<file path="src/rtl/alu_pkg.sv">
// Shared types and helpers for the ALU result capture path.
// No logic or state of its own.
package alu_pkg;

    localparam int ALU_W = 5;

    typedef struct packed {
        logic             zf;
        logic [ALU_W-1:0] r;
    } alu_res_t;

    // Increment that holds at max_v instead of wrapping.
    function automatic logic [31:0] sat_inc(input logic [31:0] v, input logic [31:0] max_v);
        return (v >= max_v) ? max_v : v + 32'd1;
    endfunction

endpackage

</file>
<file path="src/rtl/alu_res_mem.sv">
// DEPTH-entry register file of ALU results; write lands on the next edge, read is combinational.
// No backpressure: the caller decides when a write is allowed.
module alu_res_mem
    import alu_pkg::*;
#(
    parameter int DEPTH = 4,
    parameter int AW    = $clog2(DEPTH)
) (
    input  logic                         i_clk,
    input  logic                         i_reset,
    input  logic                         i_we,
    input  logic [AW-1:0]                i_waddr,
    input  logic [$bits(alu_res_t)-1:0]  i_wdat,
    input  logic [AW-1:0]                i_raddr,
    output logic [$bits(alu_res_t)-1:0]  o_rdat
);

    logic [$bits(alu_res_t)-1:0] r_mem [DEPTH];

    always_ff @(posedge i_clk) begin
        if (i_reset) begin
            for (int i = 0; i < DEPTH; i++) begin
                r_mem[i] <= '0;
            end
        end else if (i_we) begin
            r_mem[i_waddr] <= i_wdat;
        end
    end

    assign o_rdat = r_mem[i_raddr];

endmodule

</file>
<file path="src/rtl/alu_result_fifo.sv">
// Buffers ALU results (R, ZF) and keeps push statistics; a push is visible one cycle later.
// in_ready drops only when full (no pop bypass); a push while full is discarded and sets sticky drop.
module alu_result_fifo
    import alu_pkg::*;
#(
    parameter int W     = 5,
    parameter int DEPTH = 4,
    parameter int CNT_W = 8
) (
    input  logic                     clk,
    input  logic                     reset,
    input  logic                     in_valid,
    input  logic [W-1:0]             R,
    input  logic                     ZF,
    output logic                     in_ready,
    output logic                     out_valid,
    input  logic                     out_ready,
    output logic [W-1:0]             out_r,
    output logic                     out_zf,
    output logic [$clog2(DEPTH):0]   level,
    output logic [CNT_W-1:0]         res_cnt,
    output logic [CNT_W-1:0]         zero_cnt,
    output logic [CNT_W-1:0]         r_sum,
    output logic                     drop
);

    localparam int AW = $clog2(DEPTH);
    localparam int PW = AW + 1;

    logic [PW-1:0]    r_wr_ptr;
    logic [PW-1:0]    r_rd_ptr;
    logic [CNT_W-1:0] r_res_cnt;
    logic [CNT_W-1:0] r_zero_cnt;
    logic [CNT_W-1:0] r_sum_acc;
    logic             r_drop;

    logic             w_empty;
    logic             w_full;
    logic             w_push;
    logic             w_pop;
    logic [CNT_W-1:0] w_cnt_max;
    alu_res_t         w_wr_ent;
    alu_res_t         w_head;

    // Extra pointer MSB tells full from empty when the index bits match.
    assign w_empty   = (r_wr_ptr == r_rd_ptr);
    assign w_full    = (r_wr_ptr[PW-1] != r_rd_ptr[PW-1]) &&
                       (r_wr_ptr[AW-1:0] == r_rd_ptr[AW-1:0]);
    assign w_push    = in_valid && !w_full;
    assign w_pop     = out_ready && !w_empty;
    assign w_cnt_max = '1;

    always_comb begin
        w_wr_ent    = '0;
        w_wr_ent.zf = ZF;
        w_wr_ent.r  = R;
    end

    alu_res_mem #(
        .DEPTH (DEPTH),
        .AW    (AW)
    ) u_mem (
        .i_clk   (clk),
        .i_reset (reset),
        .i_we    (w_push),
        .i_waddr (r_wr_ptr[AW-1:0]),
        .i_wdat  (w_wr_ent),
        .i_raddr (r_rd_ptr[AW-1:0]),
        .o_rdat  (w_head)
    );

    always_ff @(posedge clk) begin
        if (reset) begin
            r_wr_ptr <= '0;
            r_rd_ptr <= '0;
        end else begin
            if (w_push) begin
                r_wr_ptr <= r_wr_ptr + PW'(1);
            end
            if (w_pop) begin
                r_rd_ptr <= r_rd_ptr + PW'(1);
            end
        end
    end

    always_ff @(posedge clk) begin
        if (reset) begin
            r_res_cnt  <= '0;
            r_zero_cnt <= '0;
            r_sum_acc  <= '0;
            r_drop     <= 1'b0;
        end else begin
            if (w_push) begin
                r_res_cnt <= CNT_W'(sat_inc(32'(r_res_cnt), 32'(w_cnt_max)));
                if (ZF) begin
                    r_zero_cnt <= CNT_W'(sat_inc(32'(r_zero_cnt), 32'(w_cnt_max)));
                end
                r_sum_acc <= r_sum_acc + CNT_W'(R);
            end
            if (in_valid && w_full) begin
                r_drop <= 1'b1;
            end
        end
    end

    assign in_ready  = !w_full;
    assign out_valid = !w_empty;
    assign out_r     = w_head.r;
    assign out_zf    = w_head.zf;
    assign level     = r_wr_ptr - r_rd_ptr;
    assign res_cnt   = r_res_cnt;
    assign zero_cnt  = r_zero_cnt;
    assign r_sum     = r_sum_acc;
    assign drop      = r_drop;

endmodule

</file>
<file path="config.mk">
export PLATFORM = ihp-sg13g2
export DESIGN_NAME = alu_result_fifo
export DESIGN_NICKNAME = d
export VERILOG_FILES = /design/src/rtl/alu_pkg.sv /design/src/rtl/alu_res_mem.sv /design/src/rtl/alu_result_fifo.sv
export SDC_FILE = /design/constraint.sdc
export NUM_CORES = 1
export LEC_CHECK = 0
export ABC_CLOCK_PERIOD_IN_PS = 1700
export BUFFER_PORTS_ARGS = -buffer_cell sg13g2_buf_2
export CELL_PAD_IN_SITES_DETAIL_PLACEMENT = 0
export CELL_PAD_IN_SITES_GLOBAL_PLACEMENT = 2
export CORE_MARGIN = 20
export CORE_UTILIZATION = 30
export CTS_CLUSTER_SIZE = 4
export DETAILED_ROUTE_END_ITERATION = 10
export PLACE_DENSITY = 0.68
export SYNTH_ARGS = -nofsm -noshare
export SYNTH_HDL_FRONTEND = slang
export SYNTH_HIERARCHICAL = 1
export SYNTH_SLANG_ARGS = --single-unit
</file>
<file path="constraint.sdc">
create_clock -name clk -period 1.7 [get_ports clk]
set_clock_uncertainty 0.15 [all_clocks]
set_input_delay 0 -clock clk [delete_from_list [all_inputs] [get_ports clk]]
set_output_delay 0 -clock clk [all_outputs]
set_load 0.01 [all_outputs]
</file>
==> flow_summary_export.csv, run 1 <==
group,metric,value,unit
grt,grt_pass1_vias,2442,
cts,cts.sinks,55,
critical_path,cp_max_fo,4,
run,drv_cap,0,
critical_path,worstRegToRegCells,6,
detailed_routing,first_pass_iters,4,
sta,finalSetupTns,0,ns
finish,layout.area.seq,2690,µm²
detailed_routing,drt_iter0_markers,62,
pwr,intPower,2.25,mW
sta,period_minus_slack,1.59,ns
pwr,ir_drop,3550,µV
sta,hold_violations,0,
worst_hold_path,holdCritPathClass,"in -> reg",
critical_path,worst_setup_path_end_kind,"register",
synth,seq_area_frac_synth,50.9,%
place,dp_slack,0.121,ns
synth,synthFlopType,"dfrbpq_1",
cts,cts_tree,"done",
synth,yosys_warnings,4,
outcome,status,"finished clean",
place,io_buffers,45,
critical_path,worst_setup_path_start_kind,"register",
sta,setup_viol,0,
sta,slew_headroom,84.8,%
detailed_routing,drc,0,
critical_path,startpoint,"r_sum[1]",
finish,n_antenna_cell,0,
detailed_routing,vias,2177,
place,place_congestion,0.495,
critical_path,regToRegStartpoint,"r_sum[1]",
sta,drv_fanout,0,
detailed_routing,routed_wl,9660,µm
floorplanning,start_util,31.1,%
finish,drive_above_1_share,15.9,%
cts,clock_path_buffers,2,
synth,synth_seq_cells,55,
pwr,fin_total_pwr,2.76,mW
detailed_routing,via_per_inst,5.25,
worst_hold_path,hold_depth,3,
floorplanning,die-area,29900,µm²
grt,antenna_found_initial,0,
sta,fmax,629,MHz
cts,numCtsBuffers,9,
critical_path,crit_arrival,1.56,ns
synth,synth_xor_area_share,6.58,%
finish,final_cell_mix,"55 x dfrbpq_1, 55 x tiehi, 48 x buf_2",
finish,multi_input_comb_area,2410,µm²
floorplanning,rows,34,
pwr,p_leak,680,nW
place,dp_hpwl,7470,µm
finish,n_fill_cell,1107,
synth,yosys.area_share.simple,20.7,%
pwr,swShare,18.3,%
synth,syn_area,5300,µm²
synth,synth_compound_area_share,6.64,%
pwr,comb_power_share,15.5,%
detailed_routing,ant_nets,0,
floorplanning,die-width,173,µm
pwr,sequentialPowerShare,67.1,%
synth,synth.area.mux_share,11.5,%
critical_path,crit_type,"reg -> reg",
cts,clk_pin_slew,0.05,ns
synth,netlist_instances,290,
detailed_routing,drt-wirelength-per-cell,23.3,µm
finish,layout-area-overhead-vs-synth,21.1,%
finish,finalInstanceArea,6420,µm²
cts,clock-root-buffer,"buf_4",
sta,fin_crit_sh,93.5,%
critical_path,crit_path_end,"r_sum[7]",
critical_path,crit_required,1.67,ns
floorplanning,io_pins,46,
floorplanning,taps,0,
critical_path,rrSetupSlack,0.11,ns
pwr,power.net_switching,505,µW
critical_path,r2r_end,"r_sum[7]",
cts,h-tree-depth,3,
grt,grt_first_pass_wirelength,15600,µm
sta,maxSlewViolCount,0,
grt,grt_max_degree,9,
pwr,power_density,429,nW/µm²
grt,grt_overflow,0,
sta,worst-slew-pin-transition,0.382,ns
grt,track_usage,4.58,%
cts,postCtsSetupBuffers,0,
synth,postSynthAreaPerCell,18.3,µm²
synth,synth_comb_area_leader,"simple AND/OR/NAND/NOR gates",
floorplanning,core_area,17000,µm²
cts,clock_latency,0.23,ns
pwr,clock_power_share,17.4,%
floorplanning,fp.dieH,173,µm
sta,fin_ws,0.110,ns
finish,final_nets,426,
place,post_dp_cell_area,6130,µm²
sta,rsz0062_at_grt,"false",
synth,yosysUniqueCellTypes,36,
## synth_stat cells (2+ instances only)
cell type	count	area, µm²
nand4_1	3	32.7
nand2_1	23	167
nand3_1	11	99.8
nor4_2	2	43.5
and2_1	3	27.2
mux4_1	6	229
and4_1	2	29.0
a21o_1	2	25.4
nand2b_2	2	29.0
nor2_1	23	167
o21ai_1	5	45.4
or2_1	2	18.1
a21oi_1	27	245
buf_4	2	29.0
buf_2	4	36.3
buf_1	6	43.5
nor3_1	8	72.6
xor2_1	14	203
tiehi	2	14.5
xnor2_1	10	145
inv_1	12	65.3
a22oi_1	2	21.7
nand2b_1	2	18.1
mux2_1	21	381
nor2b_1	29	263
and3_1	3	38.1
dfrbpq_1	55	2690
## per-stage QoR
step,util (%),instances,hold slack [ns]
2_1_floorplan,-,343,-0.0442
3_3_place_gp,36.0,396,0.0185
3_5_place_dp,36.0,396,0.0193
4_1_cts,37.7,415,0.120
5_1_grt,37.7,415,0.122
6_report,37.7,415,0.136
## registers in the layout, summed over array words and instances, names as in the netlist
signal	count
u_mem/r_mem	24
r_sum	8
res_cnt	8
zero_cnt	8
r_rd_ptr	3
r_wr_ptr	3
drop	1
## kinds of logic (layout without fill, tap and decap cells)
group / count (synthesis) / after routing
and+or+nand+nor: 120 / 120
DFF: 55 / 55
AOI/OAI and AO/OA: 37 / 37
muxes: 27 / 27
buffers and inverters: 25 / 97
xor gates and xnor gates: 24 / 24
other: 2 / 55
## area by class of cell
class | count | share of cell area, %
clock buffer | 9 | 2.04
inverter | 13 | 1.13
sequential | 55 | 42.0
timing repair buffer | 74 | 11.0
tie | 55 | 6.22
multi-input combinational | 208 | 37.5
clock inverter | 1 | 0.0848
## per-layer routing
| metal | up-vias | global-route usage [%] | wire [µm] | part of all wire [%] |
|---|---|---|---|---|
| Metal5 | - | 0 | 0 | 0 |
| Metal4 | 0 | 0 | 8 | 0.083 |
| Metal3 | 6 | 7.43 | 4300 | 45 |
| Metal2 | 944 | 11.3 | 5340 | 55 |
| Metal1 | 1227 | - | - | - |
## critical path: stages, from the launching register on
cell      delay (ns)
dfrbpq_1        0.22
a22oi_1         0.11
o21ai_1         0.23
nand3_1         0.12
a221oi_1        0.33
nand3_1         0.17
mux2_1          0.15
## repair_timing
item	in CTS	in global routing
endpoints found under the setup margin	0	5
gates resized for setup	0	1
hold buffers	9	0
hold endpoints to repair	42	0
## worst min-delay path by stage
stage	slack, ns	endpoint	start
finish	0.14	u_mem/r_mem[3][5]	reset
global route	0.12	u_mem/r_mem[3][4]	reset
CTS	0.12	u_mem/r_mem[3][4]	reset
detailed placement	0.02	u_mem/r_mem[3][4]	reset
global placement	0.02	u_mem/r_mem[3][4]	reset
floorplan	-0.04	u_mem/r_mem[3][0]	R[0]
## power groups by stage
stage	logic, mW	clock network (mW)	registers [mW]
global route	0.470	0.556	1.85
CTS	0.439	0.509	1.85
detailed placement	0.424	0	1.88
floorplan	0.286	0	1.88
finish	0.428	0.479	1.85
global placement	0.427	0	1.87
Note: power is estimated with default switching activity, not from simulation.
==> run 2, diff against run 1 <==
--- a/config.mk
+++ b/config.mk
@@ -5,6 +5,7 @@
 export SDC_FILE = /design/constraint.sdc
 export NUM_CORES = 1
 export LEC_CHECK = 0
+export ABC_AREA = 1
 export ABC_CLOCK_PERIOD_IN_PS = 1700
 export BUFFER_PORTS_ARGS = -buffer_cell sg13g2_buf_2
 export CELL_PAD_IN_SITES_DETAIL_PLACEMENT = 0
@@ -13,7 +14,7 @@
 export CORE_UTILIZATION = 30
 export CTS_CLUSTER_SIZE = 4
 export DETAILED_ROUTE_END_ITERATION = 10
-export PLACE_DENSITY = 0.68
+export PLACE_DENSITY = 0.71
 export SYNTH_ARGS = -nofsm -noshare
 export SYNTH_HDL_FRONTEND = slang
 export SYNTH_HIERARCHICAL = 1
==> run 2 against run 1 <==
Effect of this change:
- setup slack gained 0.089 ns
- largest power group unchanged
- wire length increased by 4.8%
- clock power increased by 2%
==> flow_summary_export.csv, run 2 <==
group,metric,value,unit
pwr,p_leak,675,nW
critical_path,crit_required,1.66,ns
finish,drive_above_1_share,15.5,%
cts,numCtsBuffers,9,
grt,track_usage,4.92,%
finish,regMostFlops,"u_mem/r_mem",
grt,grt_overflow,0,
floorplanning,taps,0,
synth,yosys_warnings,4,
finish,layout_commonest_cell,"nand2_1",
detailed_routing,ant_nets,0,
detailed_routing,wl_metal3,4410,µm
detailed_routing,routed_wl,10100,µm
floorplanning,io_pins,46,
place,place_congestion,0.483,
sta,fin_crit_sh,88.3,%
sta,finalSetupTns,0,ns
critical_path,cp_max_fo,8,
critical_path,crit_path_end,"r_sum[2]",
pwr,ir_drop,13000,µV
pwr,comb_power_share,11.1,%
finish,final_cell_mix,"100 x nand2_1, 55 x dfrbpq_1, 55 x tiehi",
cts,cts_tree,"done",
critical_path,crit_type,"reg -> reg",
grt,antenna_found_initial,0,
place,dp.cells,457,
pwr,swShare,18.7,%
grt,grt_pass1_vias,2562,
floorplanning,fp.dieH,172,µm
detailed_routing,wl_metal2,5710,µm
cts,clock_latency,0.24,ns
sta,setup_viol,0,
floorplanning,start_util,30.8,%
detailed_routing,metal4_length,5,µm
detailed_routing,drt-wirelength-per-cell,21.2,µm
sta,slew_headroom,84.6,%
sta,rsz0062_at_grt,"false",
sta,drv_fanout,0,
critical_path,path_buf_inv,3,
critical_path,regToRegStartpoint,"r_rd_ptr[1]",
synth,synth_most_common_cell,"nand2_1",
floorplanning,die-area,29500,µm²
cts,clk_pin_slew,0.05,ns
synth,synth_largest_area_cell,"dfrbpq_1",
floorplanning,core_area,16900,µm²
place,dp_hpwl,7980,µm
sta,fmax,667,MHz
detailed_routing,drt_iter0_markers,84,
sta,period_minus_slack,1.50,ns
detailed_routing,first_pass_iters,4,
finish,largest_reg_flops,24,
critical_path,worst_setup_path_end_kind,"register",
sta,maxSlewViolCount,0,
critical_path,r2r_end,"r_sum[2]",
synth,syn_area,5210,µm²
pwr,intPower,2.12,mW
synth,yosysUniqueCellTypes,28,
pwr,power.net_switching,487,µW
synth,synth_top_cell_area_share,51.7,%
cts,clock-root-buffer,"buf_4",
synth,synth_area_leaders,"dfrbpq_1 52%, nand2_1 14%, a21oi_1 7.3%",
synth,synthFlopType,"dfrbpq_1",
grt,grt_max_degree,9,
run,drv_cap,0,
cts,h-tree-depth,3,
worst_hold_path,holdCritPathClass,"reg -> reg",
critical_path,rrSetupSlack,0.20,ns
outcome,status,"finished clean",
synth,netlist_instances,346,
pwr,clock_power_share,18.7,%
critical_path,timing.critical_path.slowest_cell_delay,0.24,ns
floorplanning,die-width,172,µm
critical_path,worst_setup_path_start_kind,"register",
synth,synth_seq_cells,55,
detailed_routing,drc,0,
cts,clock_path_buffers,2,
finish,finalNonFillerCells,477,
critical_path,crit_chain,"xor2_1, or2_1, nor2_2, nor2_2, buf_2, buf_2, buf_2, o21ai_1, a21oi_1",
grt,grt_first_pass_wirelength,16100,µm
cts,cts.sinks,55,
synth,seq_area_frac_synth,51.7,%
pwr,fin_total_pwr,2.61,mW
pwr,sequentialPowerShare,70.2,%
critical_path,crit_arrival,1.46,ns
sta,worst-slew-pin-transition,0.386,ns
synth,ys_top_cells_by_count,"100 x nand2_1, 55 x dfrbpq_1, 42 x a21oi_1",
sta,hold_violations,0,
critical_path,cp_common_cell,"buf_2",
finish,final_nets,488,
sta,holdWs,0.146,ns
finish,n_antenna_cell,0,
critical_path,slowest_stage,"dfrbpq_1",
floorplanning,rows,34,
critical_path,startpoint,"r_rd_ptr[1]",
pwr,power_density,408,nW/µm²
synth,postSynthAreaPerCell,15.1,µm²
critical_path,worst-path-stages,9,
critical_path,cp_top_family,"buffers and inverters",
finish,layout-area-overhead-vs-synth,22.7,%
critical_path,worstRegToRegCells,9,
cts,postCtsSetupBuffers,0,
place,io_buffers,45,
detailed_routing,via_per_inst,5.04,
detailed_routing,vias,2405,
## run 2: changes by cell type in the layout (fill, tap and decap cells not counted), sizes merged, moves of 3 or more
cell,before,now
mux2,21,0
nor2,23,16
a21oi,27,42
a22oi,2,6
xor2,14,10
inv,14,30
o21ai,5,11
nor2b,30,4
nor4,3,0
nand2,24,102
mux4,6,0
nand3,11,28
## run 2: logic make-up (layout without fill, tap and decap cells)
| family | count (synthesis) | after routing | share of synthesized area [%] |
|---|---|---|---|
| AND/OR/NAND/NOR | 171 | 171 | 26.6 |
| AO/OA/AOI/OAI | 63 | 63 | 11.5 |
| flip-flops | 55 | 55 | 51.7 |
| buffers and inverters | 36 | 114 | 4.70 |
| XOR/XNOR | 19 | 19 | 5.29 |
| other | 2 | 55 | 0.279 |
## run 2: cell type report
class | count | area [µm²]
Clock inverter | 1 | 5.44
Multi-Input combinational cell | 253 | 2260
Sequential cell | 55 | 2690
Inverter | 29 | 185
Timing Repair Buffer | 75 | 724
Fill cell | 1123 | 10500
Clock buffer | 9 | 131
Tie cell | 55 | 399
## run 2: worst min path at each step
| stage | start | cells after the start | endpoint |
|---|---|---|---|
| floorplan | reset | 1 | r_rd_ptr[0] |
| global placement | reset | 2 | drop |
| detailed placement | reset | 2 | drop |
| CTS | u_mem/r_mem[3][1] | 2 | u_mem/r_mem[3][1] |
| global route | reset | 3 | r_rd_ptr[0] |
| finish | u_mem/r_mem[3][1] | 2 | u_mem/r_mem[3][1] |
## run 2: tightest hold or removal path, stage by stage, from the launching register on
cell	delay (ns)
dfrbpq_1	0.19
nand2_1	0.04
nand2_1	0.04
## run 2: through the flow
| stage | cell area, µm² | setup WS [ns] | util (%) |
|---|---|---|---|
| after CTS | 6390 | 0.143 | 37.8 |
| final | 6400 | 0.200 | 37.8 |
| after global routing | 6400 | 0.00859 | 37.8 |
| after floorplan | 5600 | 0.0135 | - |
| after detailed placement | 6090 | 0.175 | 36.1 |
| after global placement | 6090 | 0.198 | 36.1 |
## run 2: power groups by stage
stage | clock network, mW | registers, mW | logic, mW
2_1_floorplan | 0 | 1.86 | 0.161
3_5_place_dp | 0 | 1.86 | 0.281
5_1_grt | 0.571 | 1.83 | 0.330
4_1_cts | 0.519 | 1.83 | 0.295
3_3_place_gp | 0 | 1.86 | 0.282
6_report | 0.488 | 1.83 | 0.289
## run 2: repair_timing
action	in CTS	in global routing
setup endpoints to repair	0	1
resized for setup	0	1
hold buffers	10	0
hold endpoints to repair	41	0
## run 2: routing by layer
metal   vias to the layer above  global-route usage, %  share of wire (%)
Metal1                     1383                      -                  -
Metal2                     1018                   12.2                 56
Metal3                        4                   7.99                 44
Metal4                        0                      0              0.049
Metal5                        -                      0                  0
==> run 3, diff against run 2 <==
--- a/config.mk
+++ b/config.mk
@@ -17,5 +17,4 @@
 export PLACE_DENSITY = 0.71
 export SYNTH_ARGS = -nofsm -noshare
 export SYNTH_HDL_FRONTEND = slang
-export SYNTH_HIERARCHICAL = 1
 export SYNTH_SLANG_ARGS = --single-unit
==> run 3 against run 2 <==
Effect of this change:
- final area is 4.9% higher
- sequential cell count is 2 higher
- wire length is 4.4% higher
- sequential share of layout area is 0.52 points lower
- die area hardly changed
- sequential power is 4% higher
- largest cell class unchanged
- highest routed layer unchanged
- register-to-register slack hardly changed
- critical path type unchanged
- count of clock-buffer cells in the layout is 8 higher
- setup slack worse by 0.0097 ns
- first-iteration DRC count is 18% higher
- the run now ends with fanout limit unresolved
- maximum frequency is 0.64% lower
- critical endpoint unchanged
==> flow_summary_export.csv, run 3 <==
group,metric,value,unit
outcome,status,"complete, but fails checks",
outcome,violations,"fanout limit",
synth,yosys_warnings,1,
finish,multi_input_comb_area,2200,µm²
worst_hold_path,holdCritPathClass,"in -> reg",
floorplanning,start_util,30.9,%
synth,ys_top_cells_by_count,"75 x nand2_1, 57 x dfrbpq_1, 38 x a21oi_1, 38 x o21ai_1, 25 x nor2_1",
finish,layout.area.seq,2790,µm²
place,place_congestion,0.513,
grt,antenna_found_initial,0,
critical_path,worst_setup_path_start_kind,"register",
synth,netlist_instances,334,
grt,grt_max_degree,17,
grt,grt_first_pass_wirelength,16800,µm
cts,cts_tree,"done",
synth,yosysUniqueCellTypes,26,
place,dp_hpwl,8040,µm
run,drv_cap,0,
floorplanning,rows,34,
synth,synth_area_leaders,"dfrbpq_1 54%, nand2_1 10%, a21oi_1 6.6%",
critical_path,rrSetupSlack,0.19,ns
detailed_routing,drc,0,
cts,clock-root-buffer,"buf_4",
critical_path,crit_arrival,1.57,ns
synth,synth_most_common_cell,"nand2_1",
sta,maxSlewViolCount,0,
cts,postCtsSetupBuffers,0,
detailed_routing,metal4_length,183,µm
detailed_routing,top_layer_used,"Metal4",
cts,clk_pin_slew,0.03,ns
synth,synth_seq_cells,57,
sta,worst-slew-pin-transition,0.215,ns
critical_path,worst_setup_path_end_kind,"register",
detailed_routing,wl_metal3,4750,µm
critical_path,crit_required,1.76,ns
sta,setup_viol,0,
sta,period_minus_slack,1.51,ns
floorplanning,die-area,29500,µm²
pwr,power_density,495,nW/µm²
synth,syn_area,5210,µm²
finish,regMostFlops,"u_mem.r_mem",
cts,h-tree-depth,4,
critical_path,r2r_end,"r_sum[2]",
finish,final_util,39.7,%
synth,seq_area_frac_synth,53.6,%
finish,final_cell_mix,"71 x nand2_1, 57 x dfrbpq_1, 57 x tiehi",
detailed_routing,via_per_inst,5.12,
grt,track_usage,5.25,%
place,io_buffers,45,
floorplanning,taps,0,
cts,clock_latency,0.33,ns
critical_path,cp_max_fo,8,
floorplanning,core_area,16900,µm²
detailed_routing,routed_wl,10600,µm
finish,drive_above_1_share,16.7,%
sta,rsz0062_at_grt,"false",
finish,layout_commonest_cell,"nand2_1",
grt,grt_pass1_vias,2654,
cts,cts.sinks,57,
critical_path,crit_type,"reg -> reg",
detailed_routing,ant_nets,0,
critical_path,startpoint,"r_wr_ptr[0]",
detailed_routing,wl_metal2,5630,µm
floorplanning,fp.dieH,172,µm
detailed_routing,first_pass_iters,4,
detailed_routing,vias,2456,
synth,postSynthAreaPerCell,15.6,µm²
finish,final_nets,485,
floorplanning,io_pins,46,
cts,clock_path_buffers,2,
finish,n_antenna_cell,0,
synth,synthFlopType,"dfrbpq_1",
grt,grt_overflow,0,
sta,slew_headroom,91.4,%
critical_path,worstRegToRegCells,10,
detailed_routing,drt_iter0_markers,99,
sta,fin_crit_sh,88.8,%
sta,finalSetupTns,0,ns
finish,layout-area-overhead-vs-synth,28.7,%
synth,synth_largest_area_cell,"dfrbpq_1",
cts,numCtsBuffers,17,
pwr,ir_drop,4590,µV
sta,drv_fanout,1,
floorplanning,die-width,172,µm
critical_path,regToRegStartpoint,"r_wr_ptr[0]",
finish,n_fill_cell,1123,
detailed_routing,drt-wirelength-per-cell,22.0,µm
finish,largest_reg_flops,24,
sta,fmax,662,MHz
critical_path,crit_path_end,"r_sum[2]",
pwr,p_leak,660,nW
sta,hold_violations,0,
synth,synth_top_cell_area_share,53.6,%
run 3: cell types whose count changed after synthesis, sizes merged, moves of 5 or more:
cell,change
o21ai,+27
nand2,-26
nand3,-25
nor2,+11
nor2b,+5
run 3: logic make-up after synthesis:
logic type / count (synthesis) / synth area share [%]
and+or+nand+nor: 133 / 20.1
AOI/OAI and AO/OA: 86 / 15.4
DFF: 57 / 53.6
buffers and inverters: 34 / 4.38
xor gates and xnor gates: 23 / 6.40
other: 1 / 0.139
run 3: power breakdown:
| part | internal [mW] | total [mW] | switching, mW |
|---|---|---|---|
| clock | 0.720 | 1.14 | 0.415 |
| sequential | 1.88 | 1.91 | 0.0290 |
| combinational | 0.110 | 0.278 | 0.168 |
| total | 2.71 | 3.32 | 0.611 |
run 3: per-layer routing:
layer	GRT usage, %	vias to the layer above
Metal5	0	-
Metal4	0	0
Metal3	8.41	19
Metal2	13.1	1062
Metal1	-	1375
run 3: what timing repair did:
action                                 in CTS  in global routing
endpoints found under the hold margin      57                  0
setup endpoints to repair                   0                 20
hold buffers                               10                  0
gates resized for setup                     0                  7
run 3: how the worst min path moves through the flow:
stage	startpoint	to	slack (ns)	cells after the start
3_5_place_dp	in_valid	drop	0.06	3
3_3_place_gp	in_valid	drop	0.07	3
6_report	R[3]	u_mem.r_mem[3][3]	0.13	4
4_1_cts	ZF	u_mem.r_mem[0][5]	0.13	4
5_1_grt	ZF	u_mem.r_mem[0][5]	0.12	4
2_1_floorplan	ZF	u_mem.r_mem[0][5]	-0.03	2
run 3: metrics by stage:
step / hold slack, ns / worst slack (ns) / cells / instance area (µm²) / total power [mW]
3_5_place_dp: 0.0632 / 0.113 / 446 / 6100 / 2.19
4_1_cts: 0.125 / 0.0969 / 480 / 6690 / 3.36
6_report: 0.127 / 0.190 / 480 / 6710 / 3.32
2_1_floorplan: -0.0258 / 0.350 / 390 / 5620 / 2.08
3_3_place_gp: 0.0698 / 0.151 / 446 / 6100 / 2.19
5_1_grt: 0.121 / 0.0225 / 480 / 6710 / 3.46
run 3: area by class of cell:
cell class / instances / share of cell area, %
Sequential cell: 57 / 41.6
Multi-Input combinational cell: 242 / 32.8
Timing Repair Buffer: 74 / 10.7
Tie cell: 57 / 6.16
Clock buffer: 17 / 5.84
Inverter: 26 / 2.32
Clock inverter: 7 / 0.568
run 3: worst max-delay path, cell delays in order (launching register included):
cell and delay, ns:
dfrbpq_1 0.24, nor2_1 0.12, nor2_1 0.08, o21ai_1 0.07
nor2_2 0.08, nor2b_2 0.12, buf_2 0.13, buf_2 0.12
buf_2 0.14, o21ai_1 0.07, a21oi_1 0.06
